Note: the PDK is modified. The flow below ran on IHP SG13G2 with a modified .lib file, in which the cells' delays, pin capacitances and power were randomly rescaled. The results are therefore not those of the original IHP SG13G2. The other PDK files (.lef, .gds, wire RC) are unchanged.

**src/rtl/digit_serial_addsub.sv**
```systemverilog
// digit_serial_addsub
// Multi-cycle two's-complement adder/subtractor. Operands are consumed
// DIGIT bits per clock, LSB digit first, through a DIGIT-cell ripple chain
// whose carry is held in a register between digits. The result registers
// (sum, cout, ovf) only change on the edge that completes an operation.
module digit_serial_addsub #(
    parameter int WIDTH = 16,
    parameter int DIGIT = 4
) (
    input  logic             clk,
    input  logic             rst_n,
    input  logic             start,
    input  logic             sub,
    input  logic [WIDTH-1:0] a,
    input  logic [WIDTH-1:0] b,
    output logic             busy,
    output logic             done,
    output logic [WIDTH-1:0] sum,
    output logic             cout,
    output logic             ovf
);

    localparam int N  = WIDTH / DIGIT;
    localparam int CW = (N > 1) ? $clog2(N) : 1;
    localparam logic [CW-1:0] LAST_CNT = CW'(N - 1);

    typedef enum logic [1:0] {
        IDLE = 2'b00,
        RUN  = 2'b01,
        DONE = 2'b10
    } state_t;

    // Ripple chain of DIGIT full-adder cells.
    // Returns {carry out of the chain, carry into the top cell, digit sum}.
    function automatic logic [DIGIT+1:0] ripple_digit(
        input logic [DIGIT-1:0] x,
        input logic [DIGIT-1:0] y,
        input logic             cin
    );
        logic [DIGIT-1:0] s;
        logic             c;
        logic             c_msb;
        s     = {DIGIT{1'b0}};
        c     = cin;
        c_msb = cin;
        for (int i = 0; i < DIGIT; i++) begin
            c_msb = c;
            s[i]  = x[i] ^ y[i] ^ c;
            c     = (x[i] & y[i]) | (c & (x[i] ^ y[i]));
        end
        return {c, c_msb, s};
    endfunction

    state_t             state_r;
    logic [WIDTH-1:0]   opa_r;
    logic [WIDTH-1:0]   opb_r;
    logic [WIDTH-1:0]   psum_r;
    logic               carry_r;
    logic [CW-1:0]      cnt_r;
    logic               busy_r;
    logic               done_r;
    logic [WIDTH-1:0]   sum_r;
    logic               cout_r;
    logic               ovf_r;

    logic [DIGIT+1:0]       chain_s;
    logic [DIGIT-1:0]       dsum_s;
    logic                   c_msb_s;
    logic                   c_out_s;
    logic [WIDTH+DIGIT-1:0] psum_cat_s;
    logic [WIDTH-1:0]       psum_next_s;

    // Operands shift right each digit so the active digit is always at the
    // bottom; the digit sum enters the partial sum from the top, so after N
    // digits every result digit sits at its own position.
    always_comb begin
        chain_s     = ripple_digit(opa_r[DIGIT-1:0], opb_r[DIGIT-1:0], carry_r);
        dsum_s      = chain_s[DIGIT-1:0];
        c_msb_s     = chain_s[DIGIT];
        c_out_s     = chain_s[DIGIT+1];
        psum_cat_s  = {dsum_s, psum_r};
        psum_next_s = psum_cat_s[WIDTH+DIGIT-1:DIGIT];
    end

    // Control FSM, digit datapath and registered result/handshake outputs.
    always_ff @(posedge clk) begin
        if (!rst_n) begin
            state_r <= IDLE;
            opa_r   <= {WIDTH{1'b0}};
            opb_r   <= {WIDTH{1'b0}};
            psum_r  <= {WIDTH{1'b0}};
            carry_r <= 1'b0;
            cnt_r   <= {CW{1'b0}};
            busy_r  <= 1'b0;
            done_r  <= 1'b0;
            sum_r   <= {WIDTH{1'b0}};
            cout_r  <= 1'b0;
            ovf_r   <= 1'b0;
        end else begin
            case (state_r)
                IDLE, DONE: begin
                    if (start) begin
                        // Subtraction is a + ~b + 1: invert b, seed carry with 1.
                        opa_r   <= a;
                        opb_r   <= b ^ {WIDTH{sub}};
                        carry_r <= sub;
                        cnt_r   <= {CW{1'b0}};
                        state_r <= RUN;
                        busy_r  <= 1'b1;
                        done_r  <= 1'b0;
                    end else begin
                        state_r <= IDLE;
                        busy_r  <= 1'b0;
                        done_r  <= 1'b0;
                    end
                end
                RUN: begin
                    opa_r   <= opa_r >> DIGIT;
                    opb_r   <= opb_r >> DIGIT;
                    psum_r  <= psum_next_s;
                    carry_r <= c_out_s;
                    if (cnt_r == LAST_CNT) begin
                        cnt_r   <= {CW{1'b0}};
                        sum_r   <= psum_next_s;
                        cout_r  <= c_out_s;
                        ovf_r   <= c_msb_s ^ c_out_s;
                        state_r <= DONE;
                        busy_r  <= 1'b0;
                        done_r  <= 1'b1;
                    end else begin
                        cnt_r   <= cnt_r + CW'(1);
                        state_r <= RUN;
                        busy_r  <= 1'b1;
                        done_r  <= 1'b0;
                    end
                end
                default: begin
                    state_r <= IDLE;
                    busy_r  <= 1'b0;
                    done_r  <= 1'b0;
                end
            endcase
        end
    end

    assign busy = busy_r;
    assign done = done_r;
    assign sum  = sum_r;
    assign cout = cout_r;
    assign ovf  = ovf_r;

endmodule

```
**config.mk**
```make
export PLATFORM = ihp-sg13g2
export DESIGN_NAME = digit_serial_addsub
export DESIGN_NICKNAME = d
export VERILOG_FILES = /design/src/rtl/digit_serial_addsub.sv
export SDC_FILE = /design/constraint.sdc
export NUM_CORES = 1
export LEC_CHECK = 0
export ABC_AREA = 1
export BUFFER_PORTS_ARGS = -buffer_cell sg13g2_buf_2
export CAP_MARGIN = 20
export CORE_MARGIN = 25
export CORE_UTILIZATION = 30
export DETAILED_ROUTE_END_ITERATION = 12
export HOLD_SLACK_MARGIN = 0.05
export LIB_FILES = /design/modified/sg13g2_stdcell_typ_1p20V_25C.lib
export SLEW_MARGIN = 20
export SYNTH_ARGS = -nofsm -noshare
export SYNTH_HDL_FRONTEND = slang
export SYNTH_SLANG_ARGS = --single-unit
export TNS_END_PERCENT = 10
```
**constraint.sdc**
```tcl
create_clock -name clk -period 1.1 [get_ports clk]
set_clock_uncertainty 0.15 [all_clocks]
set_input_delay 0.22 -clock clk [delete_from_list [all_inputs] [get_ports clk]]
set_output_delay 0.22 -clock clk [all_outputs]
set_load 0.05 [all_outputs]
```
**ihp-sg13g2_excerpts/config.mk**
```make
# From ihp-sg13g2/config.mk (excerpt)
# A value set with ?= is a default, which the design's own settings replace.
export DONT_USE_CELLS += \
sg13g2_lgcp_1 \
sg13g2_sighold \
sg13g2_slgcp_1 \
sg13g2_dfrbp_2
export MIN_ROUTING_LAYER    ?= Metal2
export MAX_ROUTING_LAYER    ?= Metal5
```
**ihp-sg13g2_excerpts/tech.lef**
```lef
# From ihp-sg13g2/lef/sg13g2_tech.lef (excerpt)
LAYER Metal1
  TYPE ROUTING ;
  DIRECTION HORIZONTAL ;
  PITCH 0.42 ;
  WIDTH 0.16 ;
END Metal1
LAYER Metal2
  TYPE ROUTING ;
  DIRECTION VERTICAL ;
  PITCH 0.48 ;
  WIDTH 0.20 ;
END Metal2
LAYER Metal3
  TYPE ROUTING ;
  DIRECTION HORIZONTAL ;
  PITCH 0.42 ;
  WIDTH 0.20 ;
END Metal3
LAYER Metal4
  TYPE ROUTING ;
  DIRECTION VERTICAL ;
  PITCH 0.48 ;
  WIDTH 0.20 ;
END Metal4
LAYER Metal5
  TYPE ROUTING ;
  DIRECTION HORIZONTAL ;
  PITCH 0.42 ;
  WIDTH 0.20 ;
END Metal5
# From ihp-sg13g2/lef/sg13g2_stdcell.lef (excerpt)
SITE CoreSite
  CLASS CORE ;
  SIZE 0.48 BY 3.78 ;
END CoreSite
```
**ihp-sg13g2_excerpts/setRC.tcl**
```tcl
# From ihp-sg13g2/setRC.tcl (excerpt)
# kohm/um and pF/um, for estimates until the routed wires are extracted.
set_layer_rc -layer Metal2 -resistance 2.53519E-03 -capacitance 1.69121E-04
set_layer_rc -layer Metal3 -resistance 1.54329E-03 -capacitance 1.82832E-04
set_layer_rc -layer Metal4 -resistance 6.31424E-04 -capacitance 1.66454E-04
set_layer_rc -layer Metal5 -resistance 6.84051E-04 -capacitance 8.57431E-05
set_wire_rc -signal -resistance 2.07259E-03 -capacitance 1.73072E-04
set_wire_rc -clock -resistance 2.48603E-03 -capacitance 1.44812E-04
```
**ihp-sg13g2_excerpts/modified/cells.lib**
```liberty
/* modified .lib: these are not the original PDK's values */
/* An excerpt, not the whole library; the values are the modified ones that the flow read. It holds,
   for a selection of cell families, the type with the most total area after synthesis of run 1. It
   also covers part of the worst setup path after synthesis of run 1. Delay tables are given for
   some arcs of that path, cut to the rows and columns near its slews and loads. The other tables
   are samples, cut to their first index points. Other cells, attributes and tables are omitted. */
/* /design/modified/sg13g2_stdcell_typ_1p20V_25C.lib (modified) */
library (sg13g2_stdcell_typ_1p20V_25C) {
  delay_model : table_lookup;
  capacitive_load_unit (1,pf);
  leakage_power_unit : "1pW";
  time_unit : "1ns";
  voltage_unit : "1V";
  input_threshold_pct_fall : 50;
  input_threshold_pct_rise : 50;
  nom_voltage : 1.2;
  output_threshold_pct_fall : 50;
  output_threshold_pct_rise : 50;
  slew_lower_threshold_pct_fall : 20;
  slew_lower_threshold_pct_rise : 20;
  slew_upper_threshold_pct_fall : 80;
  slew_upper_threshold_pct_rise : 80;
  power_lut_template (POWER_7x7ds1) {
    variable_1 : input_transition_time;
    variable_2 : total_output_net_capacitance;
  }
  lu_table_template (TIMING_DELAY_7x7ds1) {
    variable_1 : input_net_transition;
    variable_2 : total_output_net_capacitance;
  }
  power_lut_template (passive_POWER_7x1ds1) {
    variable_1 : input_transition_time;
  }
  cell (sg13g2_a21oi_1) {
    area : 9.072;
    cell_leakage_power : 141.951;
    pin (Y) {
      direction : "output";
      function : "!((A1*A2)+B1)";
      timing () {
        related_pin : "A1";
        timing_sense : negative_unate;
        timing_type : combinational;
        cell_rise (TIMING_DELAY_7x7ds1) {
          index_1 ("0.0186, 0.0966");
          index_2 ("0.001, 0.0234, 0.039");
          values ( \
            "0.0356518, 0.135814, 0.204239", \
            "0.0552123, 0.160483, 0.22923" \
          );
        }
      }
      internal_power () {
        related_pin : "B1";
        rise_power (POWER_7x7ds1) {
          index_1 ("0.0186, 0.0966, 0.174");
          index_2 ("0.001, 0.0234");
          values ( \
            "0.00211659, 0.00253889", \
            "0.00206049, 0.00230401", \
            "0.00220583, 0.00223176" \
          );
        }
      }
    }
    pin (A1) {
      direction : "input";
      capacitance : 0.00358656;
    }
    pin (A2) {
      direction : "input";
      capacitance : 0.00362889;
    }
    pin (B1) {
      direction : "input";
      capacitance : 0.00342517;
    }
  }
  cell (sg13g2_and2_1) {
    area : 9.072;
    cell_leakage_power : 158.251;
    pin (X) {
      direction : "output";
      function : "(A*B)";
      timing () {
        related_pin : "A";
        timing_sense : positive_unate;
        timing_type : combinational;
        cell_rise (TIMING_DELAY_7x7ds1) {
          index_1 ("0.0186, 0.0966");
          index_2 ("0.001, 0.0234, 0.039");
          values ( \
            "0.0450823, 0.0918558, 0.121574", \
            "0.0669713, 0.114407, 0.144073" \
          );
        }
      }
    }
    pin (A) {
      direction : "input";
      capacitance : 0.00251713;
    }
    pin (B) {
      direction : "input";
      capacitance : 0.00251076;
    }
  }
  cell (sg13g2_buf_1) {
    area : 7.2576;
    cell_leakage_power : 152.237;
    pin (X) {
      direction : "output";
      function : "A";
    }
    pin (A) {
      direction : "input";
      capacitance : 0.00217285;
    }
  }
  cell (sg13g2_buf_4) {
    area : 14.5152;
    pin (X) {
      direction : "output";
      function : "A";
      timing () {
        related_pin : "A";
        timing_sense : positive_unate;
        timing_type : combinational;
        cell_fall (TIMING_DELAY_7x7ds1) {
          index_1 ("0.0186, 0.0966");
          index_2 ("0.001, 0.0936");
          values ( \
            "0.0624446, 0.126646", \
            "0.0998451, 0.165055" \
          );
        }
      }
    }
    pin (A) {
      direction : "input";
      capacitance : 0.00355406;
    }
  }
  cell (sg13g2_dfrbpq_1) {
    area : 48.9888;
    cell_leakage_power : 592.199;
    pin (Q) {
      direction : "output";
      function : "IQ";
      timing () {
        related_pin : "CLK";
        timing_sense : non_unate;
        timing_type : rising_edge;
        cell_rise (TIMING_DELAY_7x7ds1) {
          index_1 ("0.0186, 0.0966");
          index_2 ("0.0234, 0.039, 0.0648");
          values ( \
            "0.150658, 0.180113, 0.228985", \
            "0.176597, 0.206131, 0.254759" \
          );
        }
      }
    }
    pin (CLK) {
      direction : "input";
      capacitance : 0.00249271;
      internal_power () {
        rise_power (passive_POWER_7x1ds1) {
          index_1 ("0.0186, 0.0966, 0.174");
          values ( \
            "0.00961072, 0.00927463, 0.0092976" \
          );
        }
      }
    }
    pin (D) {
      direction : "input";
      capacitance : 0.00127766;
    }
    pin (RESET_B) {
      direction : "input";
      capacitance : 0.00457799;
    }
    ff (IQ,IQN) {
      clear : "RESET_B'";
      clocked_on : "CLK";
      next_state : "D";
    }
  }
  cell (sg13g2_inv_1) {
    area : 5.4432;
    cell_leakage_power : 70.5636;
    pin (Y) {
      direction : "output";
      function : "!(A)";
      timing () {
        related_pin : "A";
        timing_sense : negative_unate;
        timing_type : combinational;
        cell_fall (TIMING_DELAY_7x7ds1) {
          index_1 ("0.0186, 0.0966, 0.174");
          index_2 ("0.001, 0.0234");
          values ( \
            "0.0161059, 0.05844", \
            "0.0321442, 0.0954585", \
            "0.0408295, 0.123035" \
          );
        }
      }
    }
    pin (A) {
      direction : "input";
      capacitance : 0.00398576;
    }
  }
  cell (sg13g2_nand2_1) {
    area : 7.2576;
    cell_leakage_power : 94.2449;
    pin (Y) {
      direction : "output";
      function : "!(A*B)";
      timing () {
        related_pin : "A";
        timing_sense : negative_unate;
        timing_type : combinational;
        cell_rise (TIMING_DELAY_7x7ds1) {
          index_1 ("0.0186, 0.0966");
          index_2 ("0.001, 0.0234, 0.039");
          values ( \
            "0.0193103, 0.0738313, 0.110582", \
            "0.0371498, 0.110086, 0.148147" \
          );
        }
      }
    }
    pin (A) {
      direction : "input";
      capacitance : 0.00380943;
    }
    pin (B) {
      direction : "input";
      capacitance : 0.00393112;
    }
  }
  cell (sg13g2_nor2_1) {
    area : 7.2576;
    cell_leakage_power : 101.996;
    pin (Y) {
      direction : "output";
      function : "!(A+B)";
      timing () {
        related_pin : "B";
        timing_sense : negative_unate;
        timing_type : combinational;
        cell_fall (TIMING_DELAY_7x7ds1) {
          index_1 ("0.0186, 0.0966, 0.174");
          index_2 ("0.001, 0.0234");
          values ( \
            "0.0149183, 0.0501436", \
            "0.0293736, 0.0814511", \
            "0.0370896, 0.104827" \
          );
        }
      }
      internal_power () {
        related_pin : "B";
        rise_power (POWER_7x7ds1) {
          index_1 ("0.0186, 0.0966");
          index_2 ("0.001, 0.0234, 0.039");
          values ( \
            "0.00173909, 0.00206437, 0.00206633", \
            "0.00167415, 0.00186717, 0.00189482" \
          );
        }
      }
    }
    pin (A) {
      direction : "input";
      capacitance : 0.00392248;
    }
    pin (B) {
      direction : "input";
      capacitance : 0.00376559;
    }
  }
  cell (sg13g2_nor2_2) {
    area : 10.8864;
    pin (Y) {
      direction : "output";
      function : "!(A+B)";
      timing () {
        related_pin : "B";
        timing_sense : negative_unate;
        timing_type : combinational;
        cell_rise (TIMING_DELAY_7x7ds1) {
          index_1 ("0.0186, 0.0966, 0.174");
          index_2 ("0.0234, 0.039");
          values ( \
            "0.0675357, 0.098583", \
            "0.0906046, 0.122349", \
            "0.109897, 0.144449" \
          );
        }
      }
    }
    pin (A) {
      direction : "input";
      capacitance : 0.00748628;
    }
    pin (B) {
      direction : "input";
      capacitance : 0.00722957;
    }
  }
  cell (sg13g2_nor3_1) {
    area : 9.072;
    pin (Y) {
      direction : "output";
      function : "!(A+B+C)";
      timing () {
        related_pin : "A";
        timing_sense : negative_unate;
        timing_type : combinational;
        cell_rise (TIMING_DELAY_7x7ds1) {
          index_1 ("0.0186, 0.0966");
          index_2 ("0.001, 0.0234, 0.039");
          values ( \
            "0.0522013, 0.187409, 0.280257", \
            "0.0695912, 0.206029, 0.299167" \
          );
        }
      }
    }
    pin (A) {
      direction : "input";
      capacitance : 0.00388416;
    }
    pin (B) {
      direction : "input";
      capacitance : 0.00389872;
    }
    pin (C) {
      direction : "input";
      capacitance : 0.0037394;
    }
  }
  cell (sg13g2_o21ai_1) {
    area : 9.072;
    cell_leakage_power : 153.234;
    pin (Y) {
      direction : "output";
      function : "!((A1+A2)*B1)";
      timing () {
        related_pin : "A1";
        timing_sense : negative_unate;
        timing_type : combinational;
        cell_rise (TIMING_DELAY_7x7ds1) {
          index_1 ("0.0186, 0.0966");
          index_2 ("0.001, 0.0234, 0.039");
          values ( \
            "0.0474575, 0.158775, 0.234999", \
            "0.0676973, 0.181783, 0.258207" \
          );
        }
      }
    }
    pin (A1) {
      direction : "input";
      capacitance : 0.00300068;
    }
    pin (A2) {
      direction : "input";
      capacitance : 0.00297313;
    }
    pin (B1) {
      direction : "input";
      capacitance : 0.00285657;
    }
  }
  cell (sg13g2_tiehi) {
    area : 7.2576;
    cell_leakage_power : 91.1638;
    pin (L_HI) {
      direction : "output";
      function : "1";
    }
  }
  cell (sg13g2_xor2_1) {
    area : 14.5152;
    cell_leakage_power : 157.094;
    pin (X) {
      direction : "output";
      function : "(A^B)";
      timing () {
        related_pin : "A";
        timing_sense : non_unate;
        timing_type : combinational;
        cell_rise (TIMING_DELAY_7x7ds1) {
          index_1 ("0.0186, 0.0966, 0.174");
          index_2 ("0.001, 0.0234, 0.039");
          values ( \
            "0.0499173, 0.162067, 0.238878", \
            "0.0742387, 0.190202, 0.267263", \
            "0.0891225, 0.213886, 0.291592" \
          );
        }
      }
    }
    pin (A) {
      direction : "input";
      capacitance : 0.00603253;
    }
    pin (B) {
      direction : "input";
      capacitance : 0.00539239;
    }
  }
}
```
# results with the modified .lib
**Use of the excerpt's cells after synthesis of run 1**

Cells by type:

| cell | count | total area (um^2) |
|---|---|---|
| dfrbpq_1 | 68 | 3,331.2 |
| a21oi_1 | 44 | 399.2 |
| nor2_1 | 38 | 275.8 |
| o21ai_1 | 28 | 254.0 |
| xor2_1 | 15 | 217.7 |
| nand2_1 | 28 | 203.2 |
| inv_1 | 20 | 108.9 |
| and2_1 | 11 | 99.8 |
| buf_1 | 12 | 87.1 |
| nor3_1 | 5 | 45.4 |
| nor2_2 | 3 | 32.7 |
| buf_4 | 2 | 29.0 |
| tiehi | 1 | 7.3 |
| other types (8) | 54 | 601.5 |
| all cells | 329 | 5,692.7 |

**Slew, load and delay along the worst setup path after synthesis of run 1**

No wires, ideal clock.

- Kind: reg-to-reg
- Launch clock arrival: 0.0000 ns

Arc by arc:

| cell | pins | edge in and out | slew at the input (ns) | output load (pF) | cell delay (ns) |
|---|---|---|---|---|---|
| dfrbpq_1 | CLK to Q | rise to rise | 0.0000 | 0.0541 | 0.2025 |
| inv_1 | A to Y | rise to fall | 0.1537 | 0.0108 | 0.0723 |
| nor2_2 | B to Y | fall to rise | 0.0518 | 0.0253 | 0.0812 |
| inv_1 | A to Y | rise to fall | 0.0840 | 0.0092 | 0.0514 |
| nor2_2 | B to Y | fall to rise | 0.0373 | 0.0286 | 0.0835 |
| inv_2 | A to Y | rise to fall | 0.0923 | 0.0193 | 0.0534 |
| buf_4 | A to X | fall to fall | 0.0385 | 0.0372 | 0.0972 |
| nor3_1 | A to Y | fall to rise | 0.0432 | 0.0039 | 0.0750 |
| nor2_1 | B to Y | rise to fall | 0.0605 | 0.0013 | 0.0232 |

- Data arrival time: 0.7397 ns
- Required time: 0.8710 ns
- Setup slack: 0.1312 ns

# results with the modified .lib
==> flow_metrics.tcl, run 1 <==
set metrics [dict create \
    run_status "complete, but fails checks" \
    violated_checks "fanout limit" \
    cp_max_fo 8 \
    tritoncts.num_buffers 17 \
    crit_path_max_incr_delay_ns 0.35 \
    finalCriticalPeriod_ns 1.04 \
    drt_first_iter_violations 107 \
    critical_path.top_delay_family "buffers and inverters" \
    final.setup.tns_ns 0 \
    grt_antenna_before_repair 0 \
    stdcell_count 535 \
    synth.yosys.warnings 1 \
    setup_slack_ns 0.0561 \
    insertion_delay_ns 0.33 \
    critical-path-top-cell-by-count "sg13g2_buf_2" \
    dp_hpwl_mm 8.78 \
    drtPass1Iterations 4 \
    place_congestion 0.502 \
    critical_path.endpoint_type "register" \
    placement.io_buffers 55 \
    grt_pass1_vias 2921 \
    yosys.area.top_type "sg13g2_dfrbpq_1" \
    cts-htree-levels 4 \
    synth.top_cell.area_share 0.585 \
    start_util 0.305 \
    layout-drive-gt1-share 0.194 \
    worstPathRequired_ns 1.20 \
    tritoncts "done" \
    detail_route.drc_violations 0 \
    synth_top_cells_by_area "sg13g2_dfrbpq_1 (59%), sg13g2_a21oi_1 (7.0%), sg13g2_nor2_1 (4.8%)" \
    wl_per_cell_um 22.0 \
    max_freq_ghz 0.958 \
    postSynthCellCount 329 \
    flip_flop_and_latch_count_after_synthesis 68 \
    gr-total-overflow 0 \
    insertedDiodeCount 0 \
    critical_setup_path_kind "primary input to register" \
    ioPinCount 56 \
    cts_root_buf "sg13g2_buf_4" \
    max_slew_margin 0.924 \
    final_cell_area_um2 7980 \
    floorplan.die.width_um 188 \
    timing.critical_path.buf_inv 5 \
    clk_path_buf_depth 2 \
    via_per_inst 5.02 \
    finalSetupViolCount 0 \
    wirelength_mm 11.7 \
    synthTopCellsByCount "sg13g2_dfrbpq_1 (68), sg13g2_a21oi_1 (44), sg13g2_nor2_1 (38)" \
    placementRows 36 \
    post-layout-total-power_mw 6.28 \
    well_tap_count 0 \
    synth.distinct_cells 21 \
    pre_cts_setup_slack_ns 0.0618 \
    drv_fanout 1 \
    synth.most_common_cell "sg13g2_dfrbpq_1" \
    postLayoutCoreUtil 0.427 \
    min_path_type "register to register" \
    track_usage 0.0466 \
    grt_start_max_net_pins 17 \
    synth-seq-area-share 0.585 \
    static-leakage-power_nw 1090 \
    cells_traversed_along_the_worst_timing_path "dlygate4sd3_1 > buf_2 > nand2_1 > inv_2 > buf_4 > buf_2 > a22oi_1 > a21oi_1" \
    routed-via-count 2684 \
    die_y_um 188 \
    design.core.area_um2 18700 \
    fin_nets 561 \
    grt_pass1_wl_mm 18.6 \
    worstMarginPinSlew_ns 0.190 \
    cts_setup_buffers 0 \
    dp.cells 471 \
    final.period_utilization 0.949 \
    worst_setup_sp_type "primary input" \
    tritoncts_num_sinks 68 \
    filler_cell_count 1149 \
    final-hold-violation-count 0 \
    pins_over_slew_limit 0 \
    synth.cell_area_um2 5690 \
    pwr_density_cell_nw_per_um2 787 \
    area.growth.synth_to_final_pct 40.2 \
    syn_avg_cell_area_um2 17.3 \
    post_dp_cell_area_um2 6900 \
    finalHoldWorstSlack_ns 0.0501 \
    clock_transition_at_the_register_clock_pins_on_the_worst_setup_and_hold_paths_after_cts_ns 0.03 \
    vdd_ir_drop_max_v 0.0133 \
    route.antenna.remaining_nets 0 \
    synth_flop_cell "sg13g2_dfrbpq_1" \
    timing.critical_path.arrival_ns 1.14 \
    timing.critical_path.slowest_stage_cell "sg13g2_dlygate4sd3_1" \
    maxCapViolCount 0 \
    die_area_um2 35300 \
    unrepaired_setup_endpoints_after_global_routing "true" \
]
## per-layer routing
| layer | global-route usage | routed length [µm] | vias up | share of wire |
|---|---|---|---|---|
| Metal4 | 0 | 70 | 0 | 0.0060 |
| Metal2 | 0.115 | 6460 | 1155 | 0.55 |
| Metal1 | - | - | 1517 | - |
| Metal3 | 0.0754 | 5220 | 12 | 0.44 |
| Metal5 | 0 | 0 | - | 0 |
## tightest hold or removal path, cell delays in order (launching register included)
cell and delay, ns:
sg13g2_dfrbpq_1 0.12, sg13g2_inv_1 0.03, sg13g2_a21oi_1 0.03
## state kept, by name, summed over array words and instances, names as in the netlist
register	cells
opb_r	16
opa_r	16
cout	1
ovf	1
done	1
sum	16
cnt_r	2
carry_r	1
state_r	2
psum_r	12
## path summary, 6_finish.rpt
check                        startpoint                     to  slack [ns]  depth (start not counted)
hold / removal      sum[9]$_SDFFE_PN0P_    sum[9]$_SDFFE_PN0P_        0.05                          2
hold reg to reg     sum[9]$_SDFFE_PN0P_    sum[9]$_SDFFE_PN0P_        0.05                          2
setup / recovery                  start  opa_r[7]$_SDFFE_PN0P_        0.06                          8
setup reg to reg  state_r[0]$_SDFF_PN0_  opa_r[7]$_SDFFE_PN0P_        0.10                          6
## placed cells by master (no fill, tap or decap), types with 10 or more instances in the layout
| cell type | Yosys | routed |
|---|---|---|
| sg13g2_and2_1 | 11 | 11 |
| sg13g2_buf_2 | 9 | 75 |
| sg13g2_a22oi_1 | 23 | 23 |
| sg13g2_tiehi | 1 | 68 |
| sg13g2_a21oi_1 | 44 | 44 |
| sg13g2_dfrbpq_1 | 68 | 68 |
| sg13g2_nand2_1 | 28 | 28 |
| sg13g2_buf_1 | 12 | 28 |
| sg13g2_o21ai_1 | 28 | 28 |
| sg13g2_a221oi_1 | 10 | 10 |
| sg13g2_nor2_1 | 38 | 38 |
| sg13g2_xor2_1 | 15 | 15 |
| sg13g2_dlygate4sd3_1 | 0 | 35 |
| sg13g2_inv_1 | 20 | 19 |
| sg13g2_buf_8 | 0 | 21 |
## cell type report
type	count	area (µm²)	area share
Sequential cell	68	3330	0.417
Multi-Input combinational cell	216	2040	0.256
Timing Repair Buffer	133	1490	0.187
Clock buffer	29	501	0.0627
Tie cell	68	494	0.0618
Inverter	21	122	0.0152
## logic make-up (layout without fill, tap and decap cells)
| group | after synthesis | count (layout) | synth area share |
|---|---|---|---|
| AO/OA/AOI/OAI | 105 | 105 | 0.184 |
| buffers and inverters | 44 | 183 | 0.0551 |
| AND/OR/NAND/NOR | 93 | 93 | 0.128 |
| other | 1 | 68 | 0.00127 |
| XOR/XNOR | 18 | 18 | 0.0459 |
| flip-flops | 68 | 68 | 0.585 |
## repair_timing
item | 4_1_cts | 5_1_grt
hold buffers | 35 | 0
resized for setup | 0 | 5
endpoints found under the hold margin | 53 | 0
setup endpoints to repair | 0 | 26
## power breakdown
group          internal (mW)  switching [mW]
clock                   1.89           0.674
combinational          0.332           0.288
sequential              3.05          0.0533
(Power assumes the default switching activity.)
==> run 2: changes to the inputs <==
- MAX_ROUTING_LAYER: default -> Metal4
# results with the modified .lib
==> flow_metrics.tcl, run 2 (synthesis results as in run 1) <==
set metrics [dict create \
    grt_pass1_wl_mm 18.8 \
    dp_hpwl_mm 8.78 \
    start_util 0.305 \
    run_status "complete, but fails checks" \
    cts_setup_buffers 0 \
    stdcell_count 535 \
    clock_power_share 0.408 \
    post_dp_cell_area_um2 6900 \
    gr-total-overflow 0 \
    insertion_delay_ns 0.33 \
    placementRows 36 \
    cells_traversed_along_the_worst_timing_path "dlygate4sd3_1 > buf_2 > nand2_1 > inv_1 > buf_4 > buf_2 > a22oi_1 > a21oi_1" \
    internal-power_mw 5.27 \
    finalHoldWorstSlack_ns 0.0502 \
    timing.critical_path.arrival_ns 1.17 \
    timing.critical_path.slowest_stage_cell "sg13g2_dlygate4sd3_1" \
    violated_checks "fanout limit" \
    route.antenna.remaining_nets 0 \
    mostFrequentLayoutCells "sg13g2_buf_2 (75), sg13g2_dfrbpq_1 (68), sg13g2_tiehi (68)" \
    drv_fanout 1 \
    comb_power_share 0.098 \
    worst_setup_sp_type "primary input" \
    tritoncts.num_buffers 17 \
    power.sequential.fraction 0.494 \
    max_slew_margin 0.924 \
    final-hold-violation-count 0 \
    postLayoutCoreUtil 0.427 \
    final.period_utilization 0.980 \
    total_switching_power_mw 1.01 \
    grt_pass1_vias 2926 \
    post-layout-total-power_mw 6.28 \
    layout_commonest_cell "sg13g2_buf_2" \
    sw_frac_of_total 0.161 \
    finalCriticalPeriod_ns 1.08 \
    die_y_um 188 \
    final_cell_area_um2 7980 \
    maxCapViolCount 0 \
    pins_over_slew_limit 0 \
    clk_path_buf_depth 2 \
    worstPathRequired_ns 1.20 \
    ioPinCount 56 \
    drt_first_iter_violations 118 \
    design.core.area_um2 18700 \
    min_path_type "register to register" \
    pwr_density_cell_nw_per_um2 787 \
    tritoncts "done" \
    die_area_um2 35300 \
    dp.cells 471 \
    clock_transition_at_the_register_clock_pins_on_the_worst_setup_and_hold_paths_after_cts_ns 0.03 \
    static-leakage-power_nw 1090 \
    track_usage 0.0647 \
    critical_setup_path_kind "primary input to register" \
    routed-via-count 2682 \
    drtPass1Iterations 4 \
    via_per_inst 5.01 \
    critical_path.endpoint_type "register" \
    cp_max_fo 8 \
    wirelength_mm 11.8 \
    vdd_ir_drop_max_v 0.0133 \
    well_tap_count 0 \
    place_congestion 0.623 \
    unrepaired_setup_endpoints_after_global_routing "true" \
    grt_antenna_before_repair 0 \
    placement.io_buffers 55 \
    insertedDiodeCount 0 \
    wl_per_cell_um 22.0 \
    tritoncts_num_sinks 68 \
    max_freq_ghz 0.927 \
    fin_nets 561 \
    crit_path_max_incr_delay_ns 0.35 \
    cts_root_buf "sg13g2_buf_4" \
    worstMarginPinSlew_ns 0.190 \
    floorplan.die.width_um 188 \
    area.growth.synth_to_final_pct 40.2 \
    detail_route.drc_violations 0 \
    finalSetupViolCount 0 \
    cts-htree-levels 4 \
    rrSetupSlack_ns 0.11 \
    critical-path-top-cell-by-count "sg13g2_buf_2" \
    grt_start_max_net_pins 17 \
    layout-drive-gt1-share 0.193 \
]
-- run 2: worst max-delay path, delay by kind of cell --
family,cells,cell delay (ns)
simple gates,1,0.06
compound gates,2,0.12
buf+inv,5,0.77
-- run 2: worst paths after layout --
check	start	end	cells past startpoint
max	start	opa_r[7]$_SDFFE_PN0P_	8
min	sum[11]$_SDFFE_PN0P_	sum[11]$_SDFFE_PN0P_	2
max reg2reg	state_r[0]$_SDFF_PN0_	opa_r[7]$_SDFFE_PN0P_	6
min reg2reg	sum[11]$_SDFFE_PN0P_	sum[11]$_SDFFE_PN0P_	2
-- run 2: metal layers --
metal | vias up | wire length (µm) | track usage
Metal4 | 0 | 77 | 0
Metal2 | 1148 | 6510 | 0.116
Metal5 | - | 0 | -
Metal3 | 15 | 5170 | 0.0752
Metal1 | 1519 | - | -
-- run 2: area by class of cell --
cell class | count | area (µm²)
Inverter | 21 | 120
Fill cell | 1150 | 10700
Timing Repair Buffer | 133 | 1490
Multi-Input combinational cell | 216 | 2040
Sequential cell | 68 | 3330
Clock buffer | 29 | 501
Tie cell | 68 | 494
-- run 2: stage by stage --
step           setup WS [ns]  setup TNS, ns
6_report              0.0217              0
5_1_grt              -0.0296        -0.0581
4_1_cts               0.0125              0
3_5_place_dp          0.0618              0
3_3_place_gp          0.0773              0
2_1_floorplan          0.131              0
-- run 2: power groups by stage --
stage | Clock, mW | Combinational [mW] | Sequential (mW)
after floorplan | 0 | 0.306 | 3.12
after global placement | 0 | 0.495 | 3.13
after detailed placement | 0 | 0.504 | 3.13
after CTS | 2.61 | 0.612 | 3.10
after global routing | 2.74 | 0.678 | 3.11
final | 2.56 | 0.619 | 3.10
-- run 2: repair_timing --
item	CTS	global route
setup endpoints to repair	0	22
gates resized for setup	0	4
endpoints found under the hold margin	53	0
hold buffers	35	0
==> run 3: changes to the inputs <==
- CORE_UTILIZATION: 30 -> 47
- GPL_TIMING_DRIVEN: default -> 0
- PLACE_DENSITY: default -> 0.7
# results with the modified .lib
==> flow_metrics.tcl, run 3 (synthesis results as in run 1) <==
set metrics [dict create \
    run_status "complete, but fails checks" \
    violated_checks "fanout limit" \
    comb_power_share 0.099 \
    route.metal4.wl_um 371 \
    grt_start_max_net_pins 17 \
    drt-metal2-wl_mm 6.87 \
    grt_pass1_wl_mm 20.2 \
    post-layout-total-power_mw 6.29 \
    final-hold-violation-count 0 \
    max_freq_ghz 0.971 \
    static-leakage-power_nw 400 \
    detail_route.drc_violations 0 \
    internal-power_mw 5.25 \
    start_util 0.492 \
    pins_over_slew_limit 0 \
    setup_slack_ns 0.0706 \
    grt_pass1_vias 3048 \
    placementRows 28 \
    drt_first_iter_violations 138 \
    well_tap_count 0 \
    power.sequential.fraction 0.495 \
    tritoncts.num_buffers 17 \
    floorplan.die.width_um 160 \
    drtPass1Iterations 4 \
    clk_path_buf_depth 2 \
    drv_fanout 1 \
    grt_antenna_before_repair 0 \
    cts_root_buf "sg13g2_buf_4" \
    crit_path_max_incr_delay_ns 0.14 \
    timing.critical_path.slowest_stage_cell "sg13g2_buf_2" \
    wl_per_cell_um 23.4 \
    place_congestion 0.621 \
    route.antenna.remaining_nets 0 \
    dp_hpwl_mm 9.48 \
    finalCriticalPeriod_ns 1.03 \
    clock_transition_at_the_register_clock_pins_on_the_worst_setup_and_hold_paths_after_cts_ns 0.03 \
    tritoncts "done" \
    metal3WireLength_mm 5.44 \
    routed-via-count 2892 \
    maxCapViolCount 0 \
    worstMarginPinSlew_ns 0.244 \
    critical_path.endpoint_type "register" \
    cts-htree-levels 4 \
    insertedDiodeCount 0 \
    design.core.area_um2 11600 \
    ioPinCount 56 \
    wirelength_mm 12.7 \
    vdd_ir_drop_max_v 0.00846 \
    track_usage 0.0969 \
    worstPathRequired_ns 1.20 \
    gr-total-overflow 0 \
    die_area_um2 25600 \
    critical_setup_path_kind "register to register" \
    sw_frac_of_total 0.164 \
    layout_commonest_cell "sg13g2_buf_2" \
    total_switching_power_mw 1.03 \
    insertion_delay_ns 0.33 \
    placement.io_buffers 53 \
    min_path_type "register to register" \
    finalHoldWorstSlack_ns 0.0489 \
    pre_cts_setup_slack_ns -0.294 \
    cp_max_fo 8 \
    tritoncts_num_sinks 68 \
    final.period_utilization 0.936 \
    layout-drive-gt1-share 0.206 \
    mostFrequentLayoutCells "sg13g2_buf_2 (85), sg13g2_dfrbpq_1 (68), sg13g2_tiehi (68)" \
    fin_nets 569 \
    cells_traversed_along_the_worst_timing_path "inv_1 > nor2_2 > buf_1 > nor2_2 > buf_2 > buf_2 > a221oi_1 > nor2_1" \
    area.growth.synth_to_final_pct 40.8 \
    postLayoutCoreUtil 0.692 \
    pwr_density_cell_nw_per_um2 784 \
    timing.critical_path.arrival_ns 1.12 \
    clock_power_share 0.406 \
    finalSetupViolCount 0 \
    die_y_um 160 \
    via_per_inst 5.33 \
    worst_setup_sp_type "register" \
    max_slew_margin 0.903 \
    filler_cell_count 556 \
]
run 3: cell count changes in the layout (fill, tap and decap cells not counted):
cell,delta
sg13g2_buf_2,+10
sg13g2_buf_8,-5
sg13g2_buf_4,+2
sg13g2_buf_1,-1
sg13g2_dlygate4sd2_1,+1
sg13g2_dlygate4sd3_1,+1
sg13g2_inv_1,-1
sg13g2_inv_2,+1
sg13g2_nor3_1,-1
sg13g2_nor3_2,+1
run 3: path summary, 6_finish.rpt:
| kind | startpoint | endpoint | slack, ns | depth (start not counted) |
|---|---|---|---|---|
| worst min register to register | sum[11]$_SDFFE_PN0P_ | sum[11]$_SDFFE_PN0P_ | 0.05 | 2 |
| worst max register to register | state_r[0]$_SDFF_PN0_ | opa_r[2]$_SDFFE_PN0P_ | 0.07 | 8 |
| worst max-delay path | state_r[0]$_SDFF_PN0_ | opa_r[2]$_SDFFE_PN0P_ | 0.07 | 8 |
| worst min-delay path | sum[11]$_SDFFE_PN0P_ | sum[11]$_SDFFE_PN0P_ | 0.05 | 2 |
run 3: layout make-up:
cell class,count,area (µm²),share of cell area
Inverter,21,122,0.0152
Buffer,23,198,0.0247
Timing Repair Buffer,118,1320,0.165
Tie cell,68,494,0.0616
Clock buffer,29,501,0.0625
Multi-Input combinational cell,216,2050,0.256
Sequential cell,68,3330,0.416
run 3: critical path: cells and delay by family, from the launching register on:
family                 cells  cell delay [ns]
AOI/OAI and AO/OA          1             0.12
buffers and inverters      4             0.39
DFF                        1             0.13
and+or+nand+nor            3             0.16
run 3: what timing repair did:
item                                    CTS  global route
hold buffers                             37             0
cloned                                    0             0
resized for setup                        11             8
setup buffers                             0             5
hold endpoints to repair                 35             0
endpoints found under the setup margin   44            33
pin swaps                                 0             2
run 3: power by group through the flow:
| stage | Combinational, mW | Clock (mW) | Sequential [mW] |
|---|---|---|---|
| CTS | 0.603 | 2.59 | 3.11 |
| global route | 0.680 | 2.72 | 3.12 |
| detailed placement | 0.479 | 0 | 3.14 |
| global placement | 0.435 | 0 | 3.13 |
| finish | 0.623 | 2.55 | 3.11 |
| floorplan | 0.306 | 0 | 3.12 |
run 3: stage by stage:
| stage | area [µm²] | std cells | TNS [ns] |
|---|---|---|---|
| finish | 8010 | 543 | 0 |
| global route | 8010 | 543 | -0.0393 |
| CTS | 7960 | 538 | -0.0686 |
| detailed placement | 6830 | 472 | -7.78 |
| global placement | 6660 | 449 | -0.227 |
| floorplan | 6180 | 396 | 0 |
run 3: layer usage:
metal	GRT usage	part of all wire
Metal2	0.180	0.54
Metal3	0.108	0.43
Metal4	0	0.029
Metal5	-	0
